<file path="src/rtl/fifo_drain_uart_tx_if.sv">
// FIFO read-side bundle between the UART drain engine (master) and the upstream FIFO (slave).
interface fifo_drain_uart_tx_if #(
  parameter int DATA_WIDTH = 8
);
  logic                  fifo_empty;
  logic                  fifo_rd_en;
  logic [DATA_WIDTH-1:0] fifo_data;

  modport master (input fifo_empty, input fifo_data, output fifo_rd_en);
  modport slave  (output fifo_empty, output fifo_data, input fifo_rd_en);
endinterface

</file>
<file path="src/rtl/fifo_drain_uart_tx.sv">
// Pulls one word at a time from a FIFO and shifts it out as an 8N1-style UART frame.
// state | meaning
// IDLE  | line high, waiting for enable and a non-empty FIFO
// FETCH | one-cycle read strobe to the FIFO
// LOAD  | FIFO data valid, captured into the shift register
// START | start bit (tx low) for CLKS_PER_BIT cycles
// DATA  | DATA_WIDTH bits, LSB first
// STOP  | stop bit (tx high); frame_done on its last cycle
module fifo_drain_uart_tx #(
  parameter int DATA_WIDTH   = 8,
  parameter int CLKS_PER_BIT = 16
) (
  input  logic                         clk,
  input  logic                         rstN,
  input  logic                         enable,
  fifo_drain_uart_tx_if.master         fifo,
  output logic                         tx,
  output logic                         busy,
  output logic                         frame_done,
  output logic [15:0]                  frame_count
);

  localparam int CNT_W = $clog2(CLKS_PER_BIT);
  localparam int IDX_W = (DATA_WIDTH > 1) ? $clog2(DATA_WIDTH) : 1;

  typedef enum logic [2:0] {IDLE, FETCH, LOAD, START, DATA, STOP} state_t;

  state_t                state, state_nxt;
  logic [CNT_W-1:0]      bit_cnt;
  logic [IDX_W-1:0]      bit_idx;
  logic [DATA_WIDTH-1:0] shreg;
  logic                  armed;
  logic                  bit_end;
  logic                  last_idx;

  assign bit_end  = (bit_cnt == CNT_W'(CLKS_PER_BIT - 1));
  assign last_idx = (bit_idx == IDX_W'(DATA_WIDTH - 1));

  always_ff @(posedge clk or negedge rstN) begin
    if (!rstN) state <= IDLE;
    else       state <= state_nxt;
  end

  always_comb begin
    state_nxt  = state;
    tx         = 1'b1;
    busy       = 1'b1;
    frame_done = 1'b0;
    case (state)
      IDLE: begin
        busy = 1'b0;
        if (armed && enable && !fifo.fifo_empty) state_nxt = FETCH;
      end
      FETCH: state_nxt = LOAD;
      LOAD:  state_nxt = START;
      START: begin
        tx = 1'b0;
        if (bit_end) state_nxt = DATA;
      end
      DATA: begin
        tx = shreg[0];
        if (bit_end && last_idx) state_nxt = STOP;
      end
      STOP: begin
        if (bit_end) begin
          frame_done = 1'b1;
          state_nxt  = IDLE;
        end
      end
      default: state_nxt = IDLE;
    endcase
  end

  // armed holds off the first fetch until one edge after reset release
  always_ff @(posedge clk or negedge rstN) begin
    if (!rstN) begin
      armed           <= 1'b0;
      fifo.fifo_rd_en <= 1'b0;
      bit_cnt         <= '0;
      bit_idx         <= '0;
      shreg           <= '0;
    end else begin
      armed           <= 1'b1;
      fifo.fifo_rd_en <= (state_nxt == FETCH);

      if (state == START || state == DATA || state == STOP)
        bit_cnt <= bit_end ? '0 : bit_cnt + 1'b1;
      else
        bit_cnt <= '0;

      if (state == DATA) begin
        if (bit_end) bit_idx <= last_idx ? '0 : bit_idx + 1'b1;
      end else begin
        bit_idx <= '0;
      end

      if (state == LOAD)
        shreg <= fifo.fifo_data;
      else if (state == DATA && bit_end)
        shreg <= shreg >> 1;
    end
  end

  always_ff @(posedge clk or negedge rstN) begin
    if (!rstN)           frame_count <= '0;
    else if (frame_done) frame_count <= frame_count + 16'd1;
  end

endmodule

</file>
<file path="src/flat_wrapper.sv">
// flat-port wrapper written by rule: the top's interface ports become plain ports
module fifo_drain_uart_tx_flat 
#(
  parameter int DATA_WIDTH   = 8,
  parameter int CLKS_PER_BIT = 16
)
  (clk, rstN, enable, tx, busy, frame_done, frame_count, fifo_fifo_empty, fifo_fifo_data, fifo_fifo_rd_en);
  fifo_drain_uart_tx_if #(.DATA_WIDTH(DATA_WIDTH)) fifo_i ();
  input  logic clk;
  input  logic rstN;
  input  logic enable;
  output logic tx;
  output logic busy;
  output logic frame_done;
  output logic [15:0] frame_count;
  input wire logic [$bits(fifo_i.fifo_empty)-1:0] fifo_fifo_empty;
  input wire logic [$bits(fifo_i.fifo_data)-1:0] fifo_fifo_data;
  output wire logic [$bits(fifo_i.fifo_rd_en)-1:0] fifo_fifo_rd_en;
  assign fifo_i.fifo_empty = fifo_fifo_empty;
  assign fifo_i.fifo_data = fifo_fifo_data;
  assign fifo_fifo_rd_en = fifo_i.fifo_rd_en;
  fifo_drain_uart_tx #(.DATA_WIDTH(DATA_WIDTH), .CLKS_PER_BIT(CLKS_PER_BIT)) u_core (.clk(clk), .rstN(rstN), .enable(enable), .fifo(fifo_i), .tx(tx), .busy(busy), .frame_done(frame_done), .frame_count(frame_count));
endmodule
</file>
<file path="config.mk">
export PLATFORM = ihp-sg13g2
export DESIGN_NAME = fifo_drain_uart_tx_flat
export DESIGN_NICKNAME = d
export VERILOG_FILES = /design/src/rtl/fifo_drain_uart_tx_if.sv /design/src/rtl/fifo_drain_uart_tx.sv /design/src/flat_wrapper.sv
export SDC_FILE = /design/constraint.sdc
export NUM_CORES = 1
export LEC_CHECK = 0
export ABC_AREA = 1
export BUFFER_PORTS_ARGS = -buffer_cell sg13g2_buf_2
export CORE_MARGIN = 30
export CORE_UTILIZATION = 55
export CTS_CLUSTER_SIZE = 7
export DETAILED_ROUTE_END_ITERATION = 8
export PLACE_DENSITY = 0.88
export SKIP_LAST_GASP = 1
export SYNTH_ARGS = -nofsm -noshare
export SYNTH_HDL_FRONTEND = slang
export SYNTH_SLANG_ARGS = --single-unit
</file>
<file path="constraint.sdc">
create_clock -name clk -period 1.4 [get_ports clk]
set_clock_uncertainty 0.15 [all_clocks]
set_input_delay 0.21 -clock clk [delete_from_list [all_inputs] [get_ports clk]]
set_output_delay 0.21 -clock clk [all_outputs]
set_load 0.05 [all_outputs]
</file>
======== Word level (Yosys, flattened, before mapping) ========
Index checks and enable logic that the tools add are counted.
storage, ports and cells
  register bits ........................... 36
  input port bits ......................... 12
  logic and storage cells ................. 44
cells by class
  multiplexer cells ....................... 16
  add/sub/neg operators ................... 3
  equal/unequal tests ..................... 9
  reductions and logical operators ........ 9
operators by type and width
  kind                                                                      count
  3-bit two-way mux                                                         7
  3-bit one-hot mux with 6 select lines                                     1
  16-bit by 1-bit adder with 16-bit output (second input constant)          1
  8-bit two-way mux                                                         2
  3-bit == test (second input constant)                                     3
  4-bit two-way mux                                                         2
  3-bit by 1-bit == test with 1-bit output (second input constant)          2
  3-bit by 2-bit == test with 1-bit output (second input constant)          2
  4-bit by 1-bit adder with 4-bit output (second input constant)            1
  4-bit == test (second input constant)                                     1
  1-bit logical AND                                                         4
  3-bit by 1-bit adder with 3-bit output (second input constant)            1
  3-bit zero test                                                           1
  1-bit two-way mux                                                         3
  1-bit logical OR                                                          2
  2-bit by 1-bit inequality test with 1-bit output (second input constant)  1
  1-bit one-hot mux with 2 select lines                                     1
  2-bit nonzero test                                                        1
  1-bit zero test                                                           1

======== Logic depth before layout (Yosys ltp) ========
Gate-level depths: netlist of the first run.
  depth in word-level cells ............... 5
  gate-level depth with buffers ........... 12

======== Worst setup path after synthesis of the first run ========
Ideal clock, no wire load.
  path type ............................... reg2reg
  from .................................... register u_core.frame_count[0]
  to ...................................... register u_core.frame_count[15]
  arrival ................................. 1.178 ns
  setup slack ............................. -0.058 ns
  path buffers ............................ 0
  clock period less this slack ............ 1.458 ns
  stages on the path, launching flop included .. 9
  cell sequence ........................... dfrbpq_1 -> nand2_1 -> nor2_2 -> nand4_1 -> nor3_1 -> nand3_1 -> nor3_2 -> nand3_1 -> xnor2_1
between the ends
  word-level cells in the longest chain between the ends .. 1
RTL lines
  element                                   line                       text
  start: declaration                        fifo_drain_uart_tx.sv:20   output logic [15:0] frame_count
  start signal: assignment                  fifo_drain_uart_tx.sv:106  else if (frame_done) frame_count <= frame_count + 16'd1;
  16-bit by 1-bit adder with 16-bit output  fifo_drain_uart_tx.sv:106
No other way between the ends.
A chain may end at the register's enable or synchronous reset.

======== Final worst setup path of the first run ========
  from .................................... register u_core.bit_cnt[0]
  to ...................................... register u_core.frame_count[10]
between the ends
  word-level cells in the longest chain between the ends .. 3
RTL lines
  element                   line                      text
  start: declaration        fifo_drain_uart_tx.sv:29  logic [CNT_W-1:0] bit_cnt;
  start signal: assignment  fifo_drain_uart_tx.sv:87  bit_cnt <= bit_end ? '0 : bit_cnt + 1'b1;
  4-bit == test             fifo_drain_uart_tx.sv:36  assign bit_end = (bit_cnt == CNT_W'(CLKS_PER_BIT - 1));
  1-bit two-way mux         fifo_drain_uart_tx.sv:65  if (bit_end) begin
  1-bit two-way mux         fifo_drain_uart_tx.sv:49  case (state)
No other way between the ends.

==> results.yml, run 1 <==
status:
  status: "finished clean"
global_route:
  track_usage_pct: 4.17
  grt_pass1_wl_um: 8260
  grt-ovfl-total: 0
  grt_pass1_vias: 1341
  antenna_found_initial: 0
  grt_max_degree: 9
timing:
  setup_viol: 0
  tightest_slew_ns: 0.268
  maxSlewViolCount: 0
  fin_crit_sh_pct: 99.2
  min_period_ns: 1.39
  fin_ws_ns: 0.0109
  fin_tns_setup_ns: 0
  fmax_ghz: 0.720
  rsz0062_at_grt: "yes"
  drv_fanout: 0
  slew_headroom_pct: 89.3
  finalHoldViolations: 0
yosys:
  yosysUniqueCellTypes: 25
  synth_area_mm2: 0.00303
  yosysWarnings: 1
  synth_compound_area_share_pct: 7.31
  syn_area_per_cell_um2: 17.2
  yosysSeqAreaShare_pct: 58.2
  synth_comb_area_leader: "simple AND/OR/NAND/NOR gates"
  synth_seq_cells: 36
  synth-xor-area-share_pct: 7.67
  synth_nets: 188
  muxShareOfSynthArea_pct: 0
  yosys.area_share.simple_pct: 21.6
  synth_cells: 176
setup_path:
  worst-path-buf-inv: 1
  cp_top_family: "simple AND/OR/NAND/NOR gates"
  critPathMaxFanout: 3
  arrival_ns: 1.34
  cpPeakStageDelay_ns: 0.20
  crit_top_cell: "nand2_2"
  worstPathRequired_ns: 1.35
  crit_path_end_kind: "register"
  cp_cell_sequence: "nand2_2 -> inv_2 -> nand2_2 -> nor2b_2 -> nand2_2 -> nor2_2 -> nand2_2 -> nor2b_2 -> nand2_2 -> nor2_2 -> nand2_2 -> xnor2_1"
  path_class: "reg2reg"
  critPathSlowestCell: "dfrbpq_2"
  start_kind: "register"
cells_and_area:
  drive_gt1_share_pct: 27.4
  fillCellCount: 259
  fin_util_pct: 69.2
  final_area_mm2: 0.00367
  final_net_count: 248
  antennaDiodeCount: 0
  multiInputGateArea_mm2: 0.00111
  regArea_mm2: 0.00177
  area.growth.synth_to_final_pct: 21.3
die:
  coreArea_mm2: 0.00531
  die_w_um: 134
  die_h_um: 134
  tap_cells: 0
  pin_count: 32
  dieArea_mm2: 0.0180
  placementRows: 19
  initial_core_util_pct: 57.0
drt:
  antenna_left: 0
  wirelength_um: 5660
  remaining_drc_errors: 0
  drtPass1Iterations: 4
  drtIter0Drc: 74
  vias_per_cell: 5.67
  vias: 1366
  wl_per_cell_um: 23.5
cts:
  cts_tree: "done"
  clkLatencyLatePin_ns: 0.22
  cts_max_path_buffers: 2
  cts_max_level: 3
  cts_sinks: 36
  cts_root_buf: "buf_4"
  clkSlewWorstSetupHoldPaths_ns: 0.04
  cts_buffers: 9
pwr:
  power_density_mw_per_mm2: 528
  design_power_total_mw: 1.94
  leakage_nw: 123
  ir_drop_mv: 8.31
placement:
  place.gp.congestion: 0.503
  dpl_cell_area_mm2: 0.00341
  dp_hpwl_um: 4130
  pre_cts_slack_ns: 0.0315
  port_buffers: 31
hold_path:
  hold_class: "in2reg"
run:
  cap_violations: 0
## report_power, final
group / internal (mW) / total, mW / switching, mW
clock network: 0.268 / 0.520 / 0.252
logic: 0.0192 / 0.0431 / 0.0238
registers: 1.37 / 1.38 / 0.00333
total: 1.66 / 1.94 / 0.279
## synth_stat cells, drive strengths merged
cell type	count	area share, %
nand2b	5	1.5
and3	1	0.42
buf	2	0.54
tiehi	1	0.24
xor2	4	1.9
nand4	2	0.72
nor4	2	1.1
o21ai	18	5.4
nand3	4	1.2
nor3	8	2.6
nand2	34	9.0
dfrbpq	36	58
nor2b	2	0.84
a21o	1	0.42
inv	24	4.4
xnor2	12	5.8
a21oi	5	1.5
nor2	14	3.8
nand3b	1	0.42
## per-stage QoR
step	cells	hold slack [ns]
finish	241	0.0154
CTS	237	0.00836
global route	241	0.0179
floorplan	176	0.104
global placement	219	0.114
detailed placement	219	0.115
## sequential cells by signal (all words and copies together), names as in the netlist
signal,cells
u_core.frame_count,16
u_core.bit_idx,3
u_core.shreg,8
u_core.armed,1
u_core.fifo.fifo_rd_en,1
u_core.bit_cnt,4
u_core.state,3
## final timing paths
check,start,endpoint,slack [ns],depth (start not counted)
max,u_core.bit_cnt[0],u_core.frame_count[10],0.01,12
max in group asynchronous,rstN,u_core.bit_cnt[2],0.68,3
min,fifo_fifo_data[7],u_core.shreg[7],0.02,3
max reg2reg,u_core.bit_cnt[0],u_core.frame_count[10],0.01,12
min reg2reg,u_core.bit_cnt[0],u_core.bit_cnt[0],0.12,1
min in group asynchronous,rstN,u_core.frame_count[5],0.07,1
## placed cells by master, fill, tap and decap left out
cell,synthesis,routed
nand2_2,7,7
nand4_1,2,2
nor3_1,7,7
nor4_2,1,1
a21o_1,1,1
tiehi,1,1
dfrbpq_1,36,30
and3_1,1,1
xnor2_1,12,12
buf_1,1,18
dfrbpq_2,0,6
xor2_1,4,4
nor2_1,10,10
dlygate4sd3_1,0,2
nor4_1,1,1
nor2_2,4,4
nor2b_2,2,2
inv_1,23,26
nand3b_1,1,1
nand2b_1,5,5
a21oi_1,5,5
nor3_2,1,1
buf_4,0,11
o21ai_1,18,18
buf_2,1,31
nand2_1,27,27
nand3_1,4,4
buf_8,0,1
inv_2,1,2
## tightest hold or removal path, stage by stage
cell	delay, ns
buf_2	0.06
nand2_1	0.04
o21ai_1	0.05
## area by class of cell
cell class | count | share of cell area, %
sequential | 36 | 48.3
multi-input combinational | 113 | 30.2
timing repair buffer | 51 | 12.9
clock buffer | 12 | 4.15
inverter | 24 | 3.65
clock inverter | 4 | 0.593
tie | 1 | 0.198
## kinds of logic after synthesis
logic type                after synthesis
AOI/OAI and AO/OA                      24
xor gates and xnor gates               16
buffers and inverters                  26
DFF                                    36
other                                   1
and+or+nand+nor                        73
## per-layer routing
| layer | global-route usage [%] | vias up | wire, um |
|---|---|---|---|
| Metal5 | 0 | - | 0 |
| Metal3 | 6.05 | 43 | 2190 |
| Metal2 | 11.2 | 608 | 3290 |
| Metal4 | 0 | 0 | 177 |
| Metal1 | - | 715 | - |
## repair_timing
item                       CTS  global route
hold endpoints to repair     1             0
setup endpoints to repair    1            10
hold buffers                 2             0
pin swaps                    0             3
gates resized for setup      2             3
setup buffers                0             4
No activity file was read; power rests on OpenSTA's default activity.
==> run 2, diff against run 1 <==
MAX_ROUTING_LAYER = Metal4   (was default)
==> run 2 against run 1 <==
Net effect:
- clock-buffer cell count unchanged
- first-iteration DRC count down 6.8%
- register-to-register slack about the same
- sequential share of layout area unchanged
- worst hold slack got worse by 0.0051 ns
- combinational power about the same
- critical endpoint is now tx
==> results.yml, run 2 (synthesis results as in run 1) <==
status:
  status: "finished clean"
cts:
  cts_max_level: 3
  clkSlewWorstSetupHoldPaths_ns: 0.04
  cts_buffers: 9
  cts_max_path_buffers: 2
  cts_sinks: 36
  cts_tree: "done"
  cts_root_buf: "buf_4"
  clkLatencyLatePin_ns: 0.22
die:
  placementRows: 19
  die_w_um: 134
  initial_core_util_pct: 57.0
  dieArea_mm2: 0.0180
  coreArea_mm2: 0.00531
  die_h_um: 134
  pin_count: 32
  tap_cells: 0
cells_and_area:
  fin_util_pct: 69.2
  mostFrequentLayoutCells: "buf_2 (31), dfrbpq_1 (30), nand2_1 (27)"
  antennaDiodeCount: 0
  drive_gt1_share_pct: 27.4
  largest_reg_flops: 16
  fillCellCount: 259
  area.growth.synth_to_final_pct: 21.3
  final_common_cell: "buf_2"
  regMostFlops: "u_core.frame_count"
  final_net_count: 248
  top_regs: "u_core.frame_count: 16 flops, u_core.shreg: 8 flops, u_core.bit_cnt: 4 flops"
drt:
  wl_per_cell_um: 23.5
  vias: 1374
  vias_per_cell: 5.70
  antenna_left: 0
  remaining_drc_errors: 0
  wl_metal3_um: 2200
  drtPass1Iterations: 4
  wl_metal2_um: 3310
  drtIter0Drc: 69
  metal4_length_um: 155
  wirelength_um: 5670
hold_path:
  hold_class: "in2reg"
timing:
  timing.hold.ws_ns: 0.0104
  rsz0062_at_grt: "yes"
  fin_ws_ns: 0.00883
  setup_viol: 0
  drv_fanout: 0
  fin_crit_sh_pct: 99.4
  maxSlewViolCount: 0
  tightest_slew_ns: 0.273
  slew_headroom_pct: 89.1
  fmax_ghz: 0.719
  min_period_ns: 1.39
  finalHoldViolations: 0
setup_path:
  path_class: "reg2out"
  worst-path-buf-inv: 2
  worstPathRequired_ns: 1.04
  cpPeakStageDelay_ns: 0.23
  arrival_ns: 1.03
  crit_path_end_kind: "output port"
  start_kind: "register"
  cp_cell_sequence: "inv_1 -> nor3_1 -> a21oi_1 -> buf_2"
  critPathMaxFanout: 4
  critPathSlowestCell: "nor3_1"
  cp_top_family: "simple AND/OR/NAND/NOR gates"
placement:
  pre_cts_slack_ns: 0.0315
  place.gp.congestion: 0.622
  dp_hpwl_um: 4130
  port_buffers: 31
pwr:
  power_density_mw_per_mm2: 529
  leakage_nw: 123
  ir_drop_mv: 8.32
  design_power_total_mw: 1.94
global_route:
  track_usage_pct: 5.79
  antenna_found_initial: 0
  grt_pass1_vias: 1347
  grt_max_degree: 9
  grt_pass1_wl_um: 8300
  grt-ovfl-total: 0
run:
  cap_violations: 0
-- run 2: repair_timing --
action	4_1_cts	5_1_grt
resized for setup	2	3
hold buffers	2	0
setup buffers	0	4
hold endpoints to repair	1	0
setup endpoints to repair	1	10
pin swaps	0	3
-- run 2: final timing paths --
path	slack, ns	cells past startpoint	endpoint	startpoint
worst max-delay path	0.009	4	tx	u_core.state[2]
worst min-delay path	0.01	3	u_core.shreg[7]	fifo_fifo_data[7]
worst max register to register	0.02	12	u_core.frame_count[10]	u_core.bit_cnt[0]
worst min register to register	0.12	1	u_core.bit_cnt[0]	u_core.bit_cnt[0]
max in group asynchronous	0.68	3	u_core.bit_cnt[0]	rstN
min in group asynchronous	0.07	1	u_core.frame_count[5]	rstN
-- run 2: area by class of cell --
type | count | area [um^2] | area share (%)
tie cells | 1 | 7.26 | 0.198
flip-flops and latches | 36 | 1770 | 48.3
inverters | 24 | 134 | 3.65
repair buffers | 51 | 475 | 12.9
clock inverters | 4 | 21.8 | 0.593
multi-input cells | 113 | 1110 | 30.2
clock buffers | 12 | 152 | 4.15
-- run 2: worst register-to-register path, stage delays in order, from the launching register on --
cell      delay, ns
dfrbpq_2       0.20
nand2_2        0.05
inv_2          0.04
nand2_2        0.06
nor2b_2        0.08
nand2_2        0.09
nor2_2         0.09
nand2_2        0.08
nor2b_2        0.08
nand2_2        0.07
nor2_2         0.09
nand2_2        0.07
xnor2_1        0.12
-- run 2: metal layers --
| metal | vias up | global-route usage, % | share of wire, % |
|---|---|---|---|
| Metal1 | 714 | - | - |
| Metal2 | 621 | 11.3 | 58 |
| Metal3 | 39 | 6.03 | 39 |
| Metal4 | 0 | 0 | 2.7 |
| Metal5 | - | - | 0 |
-- run 2: power breakdown --
| part | switching (mW) | internal [mW] | total [mW] |
|---|---|---|---|
| clock | 0.254 | 0.268 | 0.522 |
| sequential | 0.00325 | 1.37 | 1.38 |
| combinational | 0.0240 | 0.0192 | 0.0432 |
| total | 0.281 | 1.66 | 1.94 |
-- run 2: stage by stage --
stage                     instance area [um^2]  std cells  TNS [ns]
after global routing                      3670        241    -0.267
after CTS                                 3630        237         0
after global placement                    3410        219         0
final                                     3670        241         0
after detailed placement                  3410        219         0
after floorplan                           3040        176         0
==> run 3, diff against run 2 <==
==> constraint.sdc (replaced) <==
create_clock -name clk -period 1.4 [get_ports clk]
set_clock_uncertainty 0.15 [all_clocks]
set_input_delay 0 -clock clk [delete_from_list [all_inputs] [get_ports clk]]
set_output_delay 0 -clock clk [all_outputs]
set_load 0.05 [all_outputs]
==> run 3 against run 2 <==
Net effect:
- global-route usage increased by 0.16 points
- via count up 1.5%
- clock power shrank 2%
- sequential share of layout area decreased by 1.8 points
- largest cell class unchanged
- flip-flop and latch count unchanged
==> results.yml, run 3 (synthesis results as in run 1) <==
cells_and_area:
  final_cells: 250
  top_regs: "u_core.frame_count: 16 flops, u_core.shreg: 8 flops, u_core.bit_cnt: 4 flops"
  regMostFlops: "u_core.frame_count"
  mostFrequentLayoutCells: "buf_2 (34), dfrbpq_1 (31), nand2_1 (26), inv_1 (26), o21ai_1 (18)"
  final_common_cell: "buf_2"
  final_net_count: 257
  final_area_mm2: 0.00381
  fillCellCount: 250
  multiInputGateArea_mm2: 0.00112
  regArea_mm2: 0.00177
  largest_reg_flops: 16
  antennaDiodeCount: 0
  drive_gt1_share_pct: 27.2
  area.growth.synth_to_final_pct: 25.9
timing:
  fmax_ghz: 0.725
  setup_viol: 0
  min_period_ns: 1.38
  maxSlewViolCount: 0
  finalHoldViolations: 0
  tightest_slew_ns: 0.220
  fin_tns_setup_ns: 0
  drv_fanout: 0
  fin_crit_sh_pct: 98.6
  rsz0062_at_grt: "yes"
  timing.hold.ws_ns: 0.118
  slew_headroom_pct: 91.2
global_route:
  grt_pass1_wl_um: 8490
  antenna_found_initial: 0
  grt_pass1_vias: 1375
  grt_max_degree: 9
  track_usage_pct: 5.96
  grt-ovfl-total: 0
hold_path:
  min_from: "u_core.bit_cnt[0]"
  hold_end: "u_core.bit_cnt[0]"
  whs_path_depth: 1
  hold_class: "reg2reg"
drt:
  vias: 1395
  remaining_drc_errors: 0
  drtIter0Drc: 92
  antenna_left: 0
  wl_per_cell_um: 22.2
  drtPass1Iterations: 4
  wirelength_um: 5550
  vias_per_cell: 5.58
placement:
  post-place-cells: 217
  port_buffers: 31
  dp_hpwl_um: 4000
  place.gp.congestion: 0.625
  dpl_cell_area_mm2: 0.00339
cts:
  cts_max_level: 3
  clkLatencyLatePin_ns: 0.22
  cts_tree: "done"
  cts_max_path_buffers: 2
  cts_sinks: 36
  cts_buffers: 9
  clkSlewWorstSetupHoldPaths_ns: 0.04
  cts_root_buf: "buf_4"
die:
  initial_core_util_pct: 57.0
  die_h_um: 134
  placementRows: 19
  tap_cells: 0
  pin_count: 32
  die_w_um: 134
  coreArea_mm2: 0.00531
  dieArea_mm2: 0.0180
setup_path:
  reg2reg_to: "u_core.frame_count[13]"
  r2r_slack_ns: 0.02
  worstPathRequired_ns: 1.35
  critPathMaxFanout: 4
  r2r_start: "u_core.frame_count[2]"
  crit_path_end_kind: "register"
  start_kind: "register"
  path_class: "reg2reg"
  arrival_ns: 1.33
  reg2reg_depth: 9
pwr:
  design_power_total_mw: 1.95
  ir_drop_mv: 3.28
  power_density_mw_per_mm2: 511
  leakage_nw: 118
run:
  cap_violations: 0
status:
  status: "finished clean"
==> run 3: changes by cell type in the layout (fill, tap and decap cells not counted), sizes merged <==
cell	change
dlygate4sd3	+9
==> run 3: critical path, cell delays in order (launching register included) <==
cell and delay (ns):
dfrbpq_2 0.20, nand2_2 0.07, nor2_2 0.09, nand4_1 0.14
nor3_2 0.10, nand3_1 0.10, buf_4 0.10, nor3_2 0.08
nand2_1 0.10, xnor2_1 0.12
==> run 3: what timing repair did <==
item,in CTS,in global routing
hold endpoints to repair,15,0
hold buffers,11,0
pin swaps,1,0
setup buffers,1,5
resized for setup,0,5
setup endpoints to repair,2,11
==> run 3: layout make-up <==
class                           instances  share of cell area [%]
Multi-Input combinational cell        113                    29.4
Tie cell                                1                   0.190
Clock inverter                          4                   0.571
Timing Repair Buffer                   60                    15.8
Clock buffer                           12                    4.00
Sequential cell                        36                    46.5
Inverter                               24                    3.52
==> run 3: how the worst max path moves through the flow <==
| stage | cells past startpoint | slack, ns | startpoint | to |
|---|---|---|---|---|
| after floorplan | 8 | 0.04 | u_core.frame_count[2] | u_core.frame_count[15] |
| after global placement | 8 | 0.11 | u_core.frame_count[0] | u_core.frame_count[15] |
| after detailed placement | 8 | 0.004 | u_core.frame_count[0] | u_core.frame_count[15] |
| after CTS | 9 | 0.006 | u_core.frame_count[1] | u_core.frame_count[13] |
| after global routing | 9 | -0.06 | u_core.frame_count[2] | u_core.frame_count[13] |
| final | 9 | 0.02 | u_core.frame_count[2] | u_core.frame_count[13] |
==> run 3: power breakdown <==
group / total (mW) / switching, mW / internal [mW]
clock: 0.513 / 0.245 / 0.268
combinational: 0.0571 / 0.0259 / 0.0312
sequential: 1.38 / 0.00340 / 1.37
total: 1.95 / 0.274 / 1.67
==> run 3: routing by layer <==
metal	GRT usage [%]	vias up	wire length, um
Metal5	-	-	0
Metal4	0	0	162
Metal3	6.33	33	2160
Metal2	11.4	634	3230
Metal1	-	728	-
==> run 3: stage by stage <==
step	utilization [%]	setup slack [ns]
final	71.8	0.0198
after global routing	71.8	-0.0605
after CTS	70.8	0.00563
after detailed placement	63.9	0.00370
after global placement	63.9	0.106
after floorplan	-	0.0435
